File: src/rtl/serial_adder.sv
// rtl/serial_adder.sv - bit-serial LSB-first adder with one full-adder stage
//
// Adds two WIDTH-bit operands plus carry-in, one bit per clock, through a
// single 1-bit full adder and a carry flop. A start accepted in IDLE loads
// the operands; WIDTH RUN cycles later the result is loaded into sum/cout
// and done pulses for one cycle.
//
// Optional feature macro: SERIAL_ADDER_OVF_EN adds the signed overflow
// output ovf (carry into MSB XOR carry out), loaded and held with sum.
//
// Ports:
//   clk    in   1      clock, rising edge
//   rst    in   1      synchronous active-high reset
//   start  in   1      begin an addition (sampled only in IDLE)
//   a, b   in   WIDTH  operands, captured on the accepted start edge
//   cin    in   1      carry-in, captured with a and b
//   busy   out  1      high while the addition is running
//   done   out  1      one-cycle pulse: sum/cout (and ovf) are valid
//   sum    out  WIDTH  registered result, held until the next completion
//   cout   out  1      registered carry out of bit WIDTH-1
//   ovf    out  1      signed overflow (only with SERIAL_ADDER_OVF_EN)

module serial_adder #(
    parameter int WIDTH = 8
) (
    input  logic             clk,
    input  logic             rst,
    input  logic             start,
    input  logic [WIDTH-1:0] a,
    input  logic [WIDTH-1:0] b,
    input  logic             cin,
    output logic             busy,
    output logic             done,
    output logic [WIDTH-1:0] sum,
    output logic             cout
`ifdef SERIAL_ADDER_OVF_EN
    ,
    output logic             ovf
`endif
);

    localparam int CW = (WIDTH > 1) ? $clog2(WIDTH) : 1;

    typedef enum logic [1:0] {
        IDLE = 2'd0,
        RUN  = 2'd1,
        DONE = 2'd2
    } state_t;

    state_t           state;
    logic [WIDTH-1:0] areg;
    logic [WIDTH-1:0] breg;
    // Holds the WIDTH-1 sum bits produced so far; the last bit is joined on
    // the final RUN edge straight into the sum output, so no bit of the
    // internal register is ever shifted out unused.
    logic [WIDTH-2:0] sreg;
    logic             carry;
    logic [CW-1:0]    cnt;

    logic             s_bit;
    logic             c_next;
    logic [WIDTH-1:0] sfull;

    always_comb begin
        s_bit  = areg[0] ^ breg[0] ^ carry;
        c_next = (areg[0] & breg[0]) | ((areg[0] ^ breg[0]) & carry);
        sfull  = {s_bit, sreg};
    end

    always_ff @(posedge clk) begin
        if (rst) begin
            state <= IDLE;
            busy  <= 1'b0;
            done  <= 1'b0;
            sum   <= '0;
            cout  <= 1'b0;
            areg  <= '0;
            breg  <= '0;
            sreg  <= '0;
            carry <= 1'b0;
            cnt   <= '0;
`ifdef SERIAL_ADDER_OVF_EN
            ovf   <= 1'b0;
`endif
        end else begin
            case (state)
                IDLE: begin
                    done <= 1'b0;
                    if (start) begin
                        areg  <= a;
                        breg  <= b;
                        carry <= cin;
                        sreg  <= '0;
                        cnt   <= '0;
                        busy  <= 1'b1;
                        state <= RUN;
                    end
                end
                RUN: begin
                    areg  <= areg >> 1;
                    breg  <= breg >> 1;
                    sreg  <= sfull[WIDTH-1:1];
                    carry <= c_next;
                    cnt   <= cnt + CW'(1);
                    if (cnt == CW'(WIDTH - 1)) begin
                        sum   <= sfull;
                        cout  <= c_next;
`ifdef SERIAL_ADDER_OVF_EN
                        // carry still holds the carry into the MSB here
                        ovf   <= carry ^ c_next;
`endif
                        busy  <= 1'b0;
                        done  <= 1'b1;
                        state <= DONE;
                    end
                end
                DONE: begin
                    done  <= 1'b0;
                    state <= IDLE;
                end
                default: begin
                    busy  <= 1'b0;
                    done  <= 1'b0;
                    state <= IDLE;
                end
            endcase
        end
    end

endmodule

File: config.mk
export PLATFORM = ihp-sg13g2
export DESIGN_NAME = serial_adder
export DESIGN_NICKNAME = d
export VERILOG_FILES = /design/src/rtl/serial_adder.sv
export SDC_FILE = /design/constraint.sdc
export NUM_CORES = 1
export LEC_CHECK = 0
export BUFFER_PORTS_ARGS = -buffer_cell sg13g2_buf_2
export CORE_MARGIN = 20
export CORE_UTILIZATION = 58
export CTS_BUF_LIST = sg13g2_buf_4 sg13g2_buf_8
export DETAILED_ROUTE_END_ITERATION = 7
export PLACE_DENSITY = 0.83
export SETUP_SLACK_MARGIN = 0.02
export SLEW_MARGIN = 20
export SYNTH_ARGS = -nofsm -noshare
export SYNTH_HDL_FRONTEND = slang
export SYNTH_SLANG_ARGS = --single-unit
File: constraint.sdc
create_clock -name clk -period 1.1 [get_ports clk]
set_input_delay 0.165 -clock clk [delete_from_list [all_inputs] [get_ports clk]]
set_output_delay 0.165 -clock clk [all_outputs]
set_load 0.03 [all_outputs]
==> results of run 1 <==
## final cells by class
type,instances,area (µm²)
Clock buffer,9,131
Fill cell,299,1710
Tie cell,40,290
Sequential cell,40,1960
Timing Repair Buffer,48,443
Inverter,2,10.9
Multi-Input combinational cell,139,1410
## cell usage in the layout (no fill, tap or decap), drive strengths merged, types with 3 or more instances in the layout
| cell type | netlist | routed |
|---|---|---|
| a21oi | 10 | 10 |
| a22oi | 12 | 12 |
| dfrbpq | 40 | 40 |
| nor3 | 18 | 18 |
| tiehi | 1 | 40 |
| xnor2 | 3 | 3 |
| buf | 14 | 57 |
| nand2 | 20 | 20 |
| mux2 | 14 | 14 |
| nor2 | 52 | 52 |
## metal layers
| layer | GRT usage | vias to the layer above | share of wire |
|---|---|---|---|
| Metal1 | - | 815 | - |
| Metal2 | 0.160 | 667 | 0.54 |
| Metal3 | 0.0958 | 18 | 0.43 |
| Metal4 | 0 | 0 | 0.025 |
| Metal5 | 0 | - | 0 |
## sequential cells by signal, indices dropped and copies added, names as in the netlist
name,count
areg,8
breg,8
busy,1
carry,1
cnt,3
cout,1
done,1
sreg,7
state,2
sum,8
## repair_timing
item / in CTS / in global routing
setup endpoints to repair: 0 / 6
gates resized for setup: 0 / 2
hold buffers: 0 / 0
## per-stage QoR
step / utilization / instance area [µm²] / hold slack (ps)
after floorplan: - / 3920 / 275
after global placement: 0.690 / 4110 / 293
after detailed placement: 0.690 / 4110 / 295
after CTS: 0.712 / 4240 / 113
after global routing: 0.713 / 4240 / 110
final: 0.713 / 4240 / 123
## critical path: stages, from the launching register on
cell      delay [ps]
dfrbpq_1         230
buf_1            130
nor3_1           270
nor2b_1          170
nor4_1            50
## synth_stat cells, drive strengths merged
cell / number
and3: 1
buf: 14
xnor2: 3
a22oi: 12
or2: 1
o21ai: 2
mux2: 14
nor2b: 2
nor4: 1
nor2: 52
nand2b: 1
dfrbpq: 40
nor3: 18
nand2: 20
a21oi: 10
inv: 2
and2: 2
tiehi: 1
## worst max path at each step
stage	startpoint	end	slack (ps)	depth (start not counted)
finish	state[0]$_SDFFE_PP0P_	carry$_SDFFE_PP0P_	120	4
global route	state[0]$_SDFFE_PP0P_	breg[2]$_SDFFE_PP0P_	50	5
CTS	state[0]$_SDFFE_PP0P_	breg[2]$_SDFFE_PP0P_	80	5
detailed placement	state[0]$_SDFFE_PP0P_	breg[2]$_SDFFE_PP0P_	100	5
global placement	start	breg[0]$_SDFFE_PP0P_	150	6
floorplan	state[0]$_SDFFE_PP0P_	cout$_SDFFE_PP0P_	200	7
## cell families (layout without fill, tap and decap cells)
logic type      Yosys count  count (layout)
other cells               1              40
simple gates             98              98
xor+xnor                  3               3
mux                      14              14
compound gates           24              24
flops                    40              40
buf+inv                  16              59
## power by group through the flow
stage	combinational, mW	clock, mW	sequential (mW)
global route	0.256	0.678	2.07
CTS	0.223	0.626	2.06
floorplan	0.190	0	2.08
detailed placement	0.222	0	2.09
finish	0.228	0.611	2.06
global placement	0.215	0	2.09
==> results.toml, run 1 <==
[cells_and_area]
fraction_of_layout_instances_using_a_drive_strength_above_1 = 0.252
antenna_cells = 0
finish.cell_count_without_fillers = 278
area_added_between_synthesis_and_finish_pct = 16.5
finalNetCount = 300

[critical_path]
critical_path_required_ps = 1200
worst-setup-path-type = "reg2reg"
endpoint_kind = "register"
crit-reg2reg-launch = "state[0]$_SDFFE_PP0P_"
reg2reg_depth = 4
cp_max_fo = 5
reg2reg_slack_ps = 120
critPathArrivalTime_ps = 1080
r2r-end = "carry$_SDFFE_PP0P_"
cp-start-kind = "register"

[yosys]
synth_top_cells_by_area = "dfrbpq_1, nor2_1, mux2_1"
postSynthCellCount = 196
yosys.cell_types.count = 27
synthXorXnorAreaFrac = 0.0120
synth.yosys.warnings = 1
synth_comb_area_leader = "simple AND/OR/NAND/NOR gates"
synth_compound_area_frac = 0.0777
synth.top_cell.area_share = 0.538
synth.avg_cell_area_um2 = 18.6
ys_seq_elements = 40
synth-seq-area-share = 0.538
synth_cell_area_mm2 = 0.00364
netlist.top_cell.by_area = "dfrbpq_1"
synth_mux_area_frac = 0.0698
synth_simple_gate_area_frac = 0.227

[drt]
finalWirelength_um = 5880
metal4RoutedLength_um = 144
drtPass1Iterations = 4
metal3WireLength_um = 2550
drc_violations = 0
via_count = 1500
drt-vias-per-instance = 5.40
drt-initial-drc-count = 55
drt-metal2-wl_um = 3180
wl_per_cell_um = 21.1
final_antenna_net_count = 0

[global_routing]
grt_antenna_before_repair = 0
global_route_overflow = 0
grt_pass1_vias = 1610
grt_max_degree = 9
globalRouteTotalUtil = 0.0619
grt_first_pass_wirelength_um = 9550

[power]
irDropWorstVdd_uv = 6140
power_per_unit_of_standard_cell_area_mw_per_mm2 = 685
p_int_mw = 2.44
clock_power_share = 0.211
share_seq_of_total_power = 0.711
power_switching_share = 0.160
power.total_mw = 2.90
comb_power_share = 0.079
power.static_leakage_nw = 127
power.switching_uw = 465

[clocking]
ctsRootBufferMaster = "buf_4"
clk_transition_reported_paths_ps = 40
clk_latency_ps = 230
cts_tree = "done"
cts_max_level = 3
post_cts.repair.setup_buffers = 0
cts-buffers-inserted = 9
max-clock-path-buffers = 2
tritoncts_num_sinks = 40

[sta]
timing.final.max_slew_violations = 0
worst_slew_margin_rel = 0.882
final.period_utilization = 0.887
tightest_slew_ps = 296
final.setup_skew_ps = 3.54
setup_tns_ps = 0
hold_viol = 0
unrepaired_setup_endpoints_after_global_routing = "no"
fanout_violations = 0
setup-violations-final = 0
final.setup.worst_slack_ps = 124
clock.fmax_mhz = 1020
finalCriticalPeriod_ps = 976

[floorplanning]
fp-row-count = 20
floorplan.initialDensity = 0.612
coreArea_mm2 = 0.00595
die_area_mm2 = 0.0142
die_height_um = 119
dieWidth_um = 119
io-pin-count = 31
tapCellCount = 0

[run_status]
status = "finished clean"

[min_path]
hold_end = "breg[7]$_SDFFE_PP0P_"
hold_path_depth = 3
origin_of_the_worst_min_delay_path = "b[7]"
worstHoldPathType = "in2reg"

[place]
detailedPlace.worstSlack_ps = 103
post-dp-hpwl_um = 4580
routability_driven_placement_congestion_ratio = 0.487
port-buffer-count = 30
place.detailed.instances = 269

[run]
maxCapViolCount = 0
(Power assumes the default switching activity.)
==> run 2: changes to the inputs <==
--- a/config.mk
+++ b/config.mk
@@ -12,2 +12,3 @@
 export DETAILED_ROUTE_END_ITERATION = 7
+export GPL_TIMING_DRIVEN = 0
 export PLACE_DENSITY = 0.83
==> constraint.sdc (replaced) <==
create_clock -name clk -period 1.1 [get_ports clk]
set_input_delay 0.055 -clock clk [delete_from_list [all_inputs] [get_ports clk]]
set_output_delay 0.055 -clock clk [all_outputs]
set_load 0.03 [all_outputs]
==> run 2 against run 1 <==
- via count rose by 0.40%
- setup slack got worse by 51 ps
- largest cell class unchanged
- non-clock buffer count grew 12
- first-iteration DRC count down 11%
- global-route usage is 0.19 points higher
- worst hold slack got worse by 100 ps
- clock skew barely moved
==> results.toml, run 2 (synthesis results as in run 1) <==
[sta]
worst_slew_margin_rel = 0.895
unrepaired_setup_endpoints_after_global_routing = "no"
fanout_violations = 0
clock.fmax_mhz = 974
final.setup_skew_ps = 3.16
final.period_utilization = 0.933
tightest_slew_ps = 264
finalCriticalPeriod_ps = 1030
hold_viol = 0
setup_tns_ps = 0
final.setup.worst_slack_ps = 73.6
setup-violations-final = 0
timing.final.max_slew_violations = 0

[floorplanning]
die_height_um = 119
fp-row-count = 20
tapCellCount = 0
die_area_mm2 = 0.0142
dieWidth_um = 119
floorplan.initialDensity = 0.612
io-pin-count = 31
coreArea_mm2 = 0.00595

[place]
routability_driven_placement_congestion_ratio = 0.486
dpl-instance-area_mm2 = 0.00427
post-dp-hpwl_um = 4540
port-buffer-count = 29
detailedPlace.worstSlack_ps = -475

[clocking]
tritoncts_num_sinks = 40
cts_max_level = 3
cts-buffers-inserted = 9
cts_tree = "done"
ctsRootBufferMaster = "buf_4"
clk_transition_reported_paths_ps = 40
clk_latency_ps = 220
max-clock-path-buffers = 2

[drt]
drt-initial-drc-count = 49
drtPass1Iterations = 4
drt-vias-per-instance = 5.19
drc_violations = 0
via_count = 1506
final_antenna_net_count = 0
wl_per_cell_um = 21.6
finalWirelength_um = 6260

[global_routing]
grt_pass1_vias = 1584
global_route_overflow = 0
globalRouteTotalUtil = 0.0638
grt_max_degree = 9
grt_first_pass_wirelength_um = 9790
grt_antenna_before_repair = 0

[critical_path]
critPathArrivalTime_ps = 1120
timing.critical_path.depth = 7
worst-setup-path-type = "reg2reg"
cp-start-kind = "register"
cp_slowest_cell = "dfrbpq_2"
cp_num_buf_inv = 3
critical_path_required_ps = 1200
endpoint_kind = "register"
cp_max_fo = 8
path_common_cell = "buf_8"
reg2reg_depth = 7
critical-path-top-delay-family = "buffers and inverters"
timing.critical_path.cells = "nand2b_2 > buf_8 > buf_8 > buf_4 > mux2_1 > nor2_1 > nor3_2"
cpPeakStageDelay_ps = 210

[cells_and_area]
fraction_of_layout_instances_using_a_drive_strength_above_1 = 0.283
layout_commonest_cell = "nor2_1"
finalNetCount = 312
antenna_cells = 0
largest_registers = "areg (8), breg (8), sum (8)"
final_design_area_no_fill_mm2 = 0.00451
count_of_filler_cells_inserted_in_the_layout = 260
layout_common_cells = "nor2_1, tiehi, dfrbpq_1"
area_added_between_synthesis_and_finish_pct = 24.0

[run_status]
status = "finished clean"

[power]
power_per_unit_of_standard_cell_area_mw_per_mm2 = 654
power.total_mw = 2.95
irDropWorstVdd_uv = 4520
power.static_leakage_nw = 118

[min_path]
worstHoldPathType = "in2reg"
hold_path_depth = 3

[run]
maxCapViolCount = 0
## run 2: stage by stage
| step | util | instances | hold WS (ps) |
|---|---|---|---|
| 2_1_floorplan | - | 235 | 169 |
| 3_5_place_dp | 0.718 | 276 | 237 |
| 6_report | 0.759 | 290 | 19.1 |
| 3_3_place_gp | 0.703 | 264 | 238 |
| 4_1_cts | 0.759 | 287 | 7.12 |
| 5_1_grt | 0.759 | 290 | 24.7 |
## run 2: area by class of cell
cell class / count / area [µm²] / share of cell area
buffer: 11 / 163 / 0.0362
clock buffer: 9 / 131 / 0.0289
inverter: 2 / 10.9 / 0.00241
multi-input combinational: 139 / 1430 / 0.316
sequential: 40 / 1960 / 0.435
tie: 40 / 290 / 0.0643
timing repair buffer: 49 / 528 / 0.117
## run 2: final timing paths
path	to	slack (ps)	from
setup / recovery	areg[5]$_SDFFE_PP0P_	70	state[1]$_SDFFE_PP0P_
hold / removal	areg[7]$_SDFFE_PP0P_	20	a[7]
setup reg to reg	areg[5]$_SDFFE_PP0P_	70	state[1]$_SDFFE_PP0P_
hold reg to reg	sum[1]$_SDFFE_PP0P_	310	sum[1]$_SDFFE_PP0P_
## run 2: layer usage
layer,part of all wire,track usage,routed length (µm)
Metal2,0.54,0.162,3390
Metal3,0.44,0.101,2750
Metal4,0.020,0,127
Metal5,0,0,0
## run 2: worst register-to-register path, stage delays in order, from the launching register on
cell and delay [ps]:
dfrbpq_2 210, nand2b_2 100, buf_8 80, buf_8 70
buf_4 120, mux2_1 170, nor2_1 100, nor3_2 60
## run 2: report_power, final
group	switching, mW	internal (mW)
Clock	0.313	0.300
Combinational	0.137	0.141
Sequential	0.0255	2.04
## run 2: repair_timing
action                                  in CTS  in global routing
endpoints found under the setup margin      30                 23
hold endpoints to repair                     1                  0
setup buffers                                2                  5
hold buffers                                 1                  0
pin swaps                                    0                  3
resized for setup                           21                  4
==> run 3: changes to the inputs <==
CELL_PAD_IN_SITES_DETAIL_PLACEMENT = 1   (was unset)
CELL_PAD_IN_SITES_GLOBAL_PLACEMENT = 1   (was unset)
CORE_UTILIZATION = 47   (was 58)
CTS_BUF_LIST = sg13g2_buf_4   (was sg13g2_buf_4 sg13g2_buf_8)
PLACE_DENSITY = unset   (was 0.83)
PLACE_DENSITY_LB_ADDON = 0.1   (was unset)
==> run 3 against run 2 <==
- sequential share of layout area up 0.070 points
- fmax up 0.56%
- cell count up 0.34%
- via count up 4.2%
- die area up 15%
- sequential power about the same
- wire length up 11%
- first-iteration DRC count up 47%
- non-clock buffer count up 1
- register-to-register slack about the same
- design area down 0.16%
- clock power up 2%
- largest power group unchanged
==> results.toml, run 3 (synthesis results as in run 1) <==
[sta]
hold_viol = 0
setup-violations-final = 0
finalCriticalPeriod_ps = 1020
clock.fmax_mhz = 980
final.hold.worst_slack_ps = 25.7
final.period_utilization = 0.928
final.setup_skew_ps = 2.53
fanout_violations = 0
setup_tns_ps = 0
tightest_slew_ps = 254
unrepaired_setup_endpoints_after_global_routing = "no"
timing.final.max_slew_violations = 0
worst_slew_margin_rel = 0.899

[min_path]
hold_end = "breg[7]$_SDFFE_PP0P_"
worstHoldPathType = "in2reg"
origin_of_the_worst_min_delay_path = "b[7]"
hold_path_depth = 3

[cells_and_area]
final_design_area_no_fill_mm2 = 0.00451
finalNetCount = 313
fraction_of_layout_instances_using_a_drive_strength_above_1 = 0.282
area_added_between_synthesis_and_finish_pct = 23.8
layout_common_cells = "nor2_1, tiehi, dfrbpq_1"
layout_commonest_cell = "nor2_1"
antenna_cells = 0
finish.cell_count_without_fillers = 291
largest_registers = "areg (8), breg (8), sum (8)"

[critical_path]
critPathArrivalTime_ps = 1110
reg2reg_depth = 8
r2r-end = "sum[3]$_SDFFE_PP0P_"
endpoint_kind = "register"
cp-start-kind = "register"
reg2reg_slack_ps = 80
crit-reg2reg-launch = "state[0]$_SDFFE_PP0P_"
critical_path_required_ps = 1190
worst-setup-path-type = "reg2reg"
cp_max_fo = 8

[drt]
finalWirelength_um = 6970
wl_per_cell_um = 23.9
drtPass1Iterations = 3
metal3WireLength_um = 2980
drt-initial-drc-count = 72
via_count = 1569
drt-metal2-wl_um = 3960
final_antenna_net_count = 0
drt-vias-per-instance = 5.39
metal4RoutedLength_um = 33
drc_violations = 0
top_layer_used = "Metal4"

[place]
dpl-instance-area_mm2 = 0.00427
port-buffer-count = 29
place.detailed.instances = 276
post-dp-hpwl_um = 5190
routability_driven_placement_congestion_ratio = 0.464

[power]
power_switching_share = 0.165
power.switching_uw = 491
power.static_leakage_nw = 168
share_seq_of_total_power = 0.695
comb_power_share = 0.095
p_int_mw = 2.48
clock_power_share = 0.210
power_per_unit_of_standard_cell_area_mw_per_mm2 = 659
irDropWorstVdd_uv = 3220

[global_routing]
grt_antenna_before_repair = 0
globalRouteTotalUtil = 0.0618
grt_first_pass_wirelength_um = 11000
global_route_overflow = 0
grt_max_degree = 9
grt_pass1_vias = 1695

[clocking]
cts-buffers-inserted = 9
tritoncts_num_sinks = 40
ctsRootBufferMaster = "buf_4"
clk_transition_reported_paths_ps = 40
cts_tree = "done"
clk_latency_ps = 220
cts_max_level = 3
max-clock-path-buffers = 2

[floorplanning]
floorplan.initialDensity = 0.498
io-pin-count = 31
fp-row-count = 22
dieWidth_um = 128
die_area_mm2 = 0.0164
die_height_um = 128
tapCellCount = 0
coreArea_mm2 = 0.00730

[run_status]
status = "finished clean"

[run]
maxCapViolCount = 0
==> run 3: worst max path at each step <==
| stage | endpoint | slack, ps | start |
|---|---|---|---|
| after floorplan | cout$_SDFFE_PP0P_ | 200 | state[0]$_SDFFE_PP0P_ |
| after global placement | breg[6]$_SDFFE_PP0P_ | 100 | state[1]$_SDFFE_PP0P_ |
| after global routing | cout$_SDFFE_PP0P_ | 20 | state[0]$_SDFFE_PP0P_ |
| after CTS | areg[3]$_SDFFE_PP0P_ | 40 | state[1]$_SDFFE_PP0P_ |
| after detailed placement | sum[3]$_SDFFE_PP0P_ | -550 | state[0]$_SDFFE_PP0P_ |
| final | sum[3]$_SDFFE_PP0P_ | 80 | state[0]$_SDFFE_PP0P_ |
==> run 3: critical path, cell delays in order, from the launching register on <==
cell and delay, ps:
dfrbpq_2 200, buf_8 80, nor2b_2 110, buf_8 80, buf_8 70, and2_2 130
buf_16 90, nand2_2 50, a21oi_2 70
==> run 3: final cells by class <==
| cell class | instances | area (µm²) |
|---|---|---|
| Timing Repair Buffer | 49 | 512 |
| Tie cell | 40 | 290 |
| Inverter | 2 | 10.9 |
| Sequential cell | 40 | 1960 |
| Fill cell | 494 | 2800 |
| Multi-Input combinational cell | 139 | 1410 |
| Clock buffer | 9 | 131 |
| Buffer | 12 | 187 |
==> run 3: power by group through the flow <==
| stage | Sequential [mW] | Clock (mW) | Combinational, mW |
|---|---|---|---|
| global route | 2.06 | 0.701 | 0.312 |
| floorplan | 2.08 | 0 | 0.190 |
| detailed placement | 2.09 | 0 | 0.265 |
| finish | 2.06 | 0.624 | 0.282 |
| global placement | 2.08 | 0 | 0.250 |
| CTS | 2.06 | 0.640 | 0.271 |
==> run 3: layer usage <==
metal | vias to the layer above | track usage
Metal1 | 840 | -
Metal2 | 719 | 0.162
Metal3 | 10 | 0.0938
Metal4 | 0 | 0
Metal5 | - | 0
==> run 3: metrics by stage <==
| stage | setup WS (ps) | power (mW) | util |
|---|---|---|---|
| after floorplan | 197 | 2.27 | - |
| after global placement | 103 | 2.33 | 0.573 |
| after detailed placement | -553 | 2.35 | 0.585 |
| after CTS | 37.3 | 2.97 | 0.608 |
| after global routing | 24.0 | 3.08 | 0.617 |
| final | 79.4 | 2.97 | 0.617 |
==> run 3: what timing repair did <==
action / in CTS / in global routing
pin swaps: 1 / 2
hold buffers: 0 / 0
setup endpoints to repair: 33 / 12
gates resized for setup: 19 / 3
setup buffers: 2 / 6
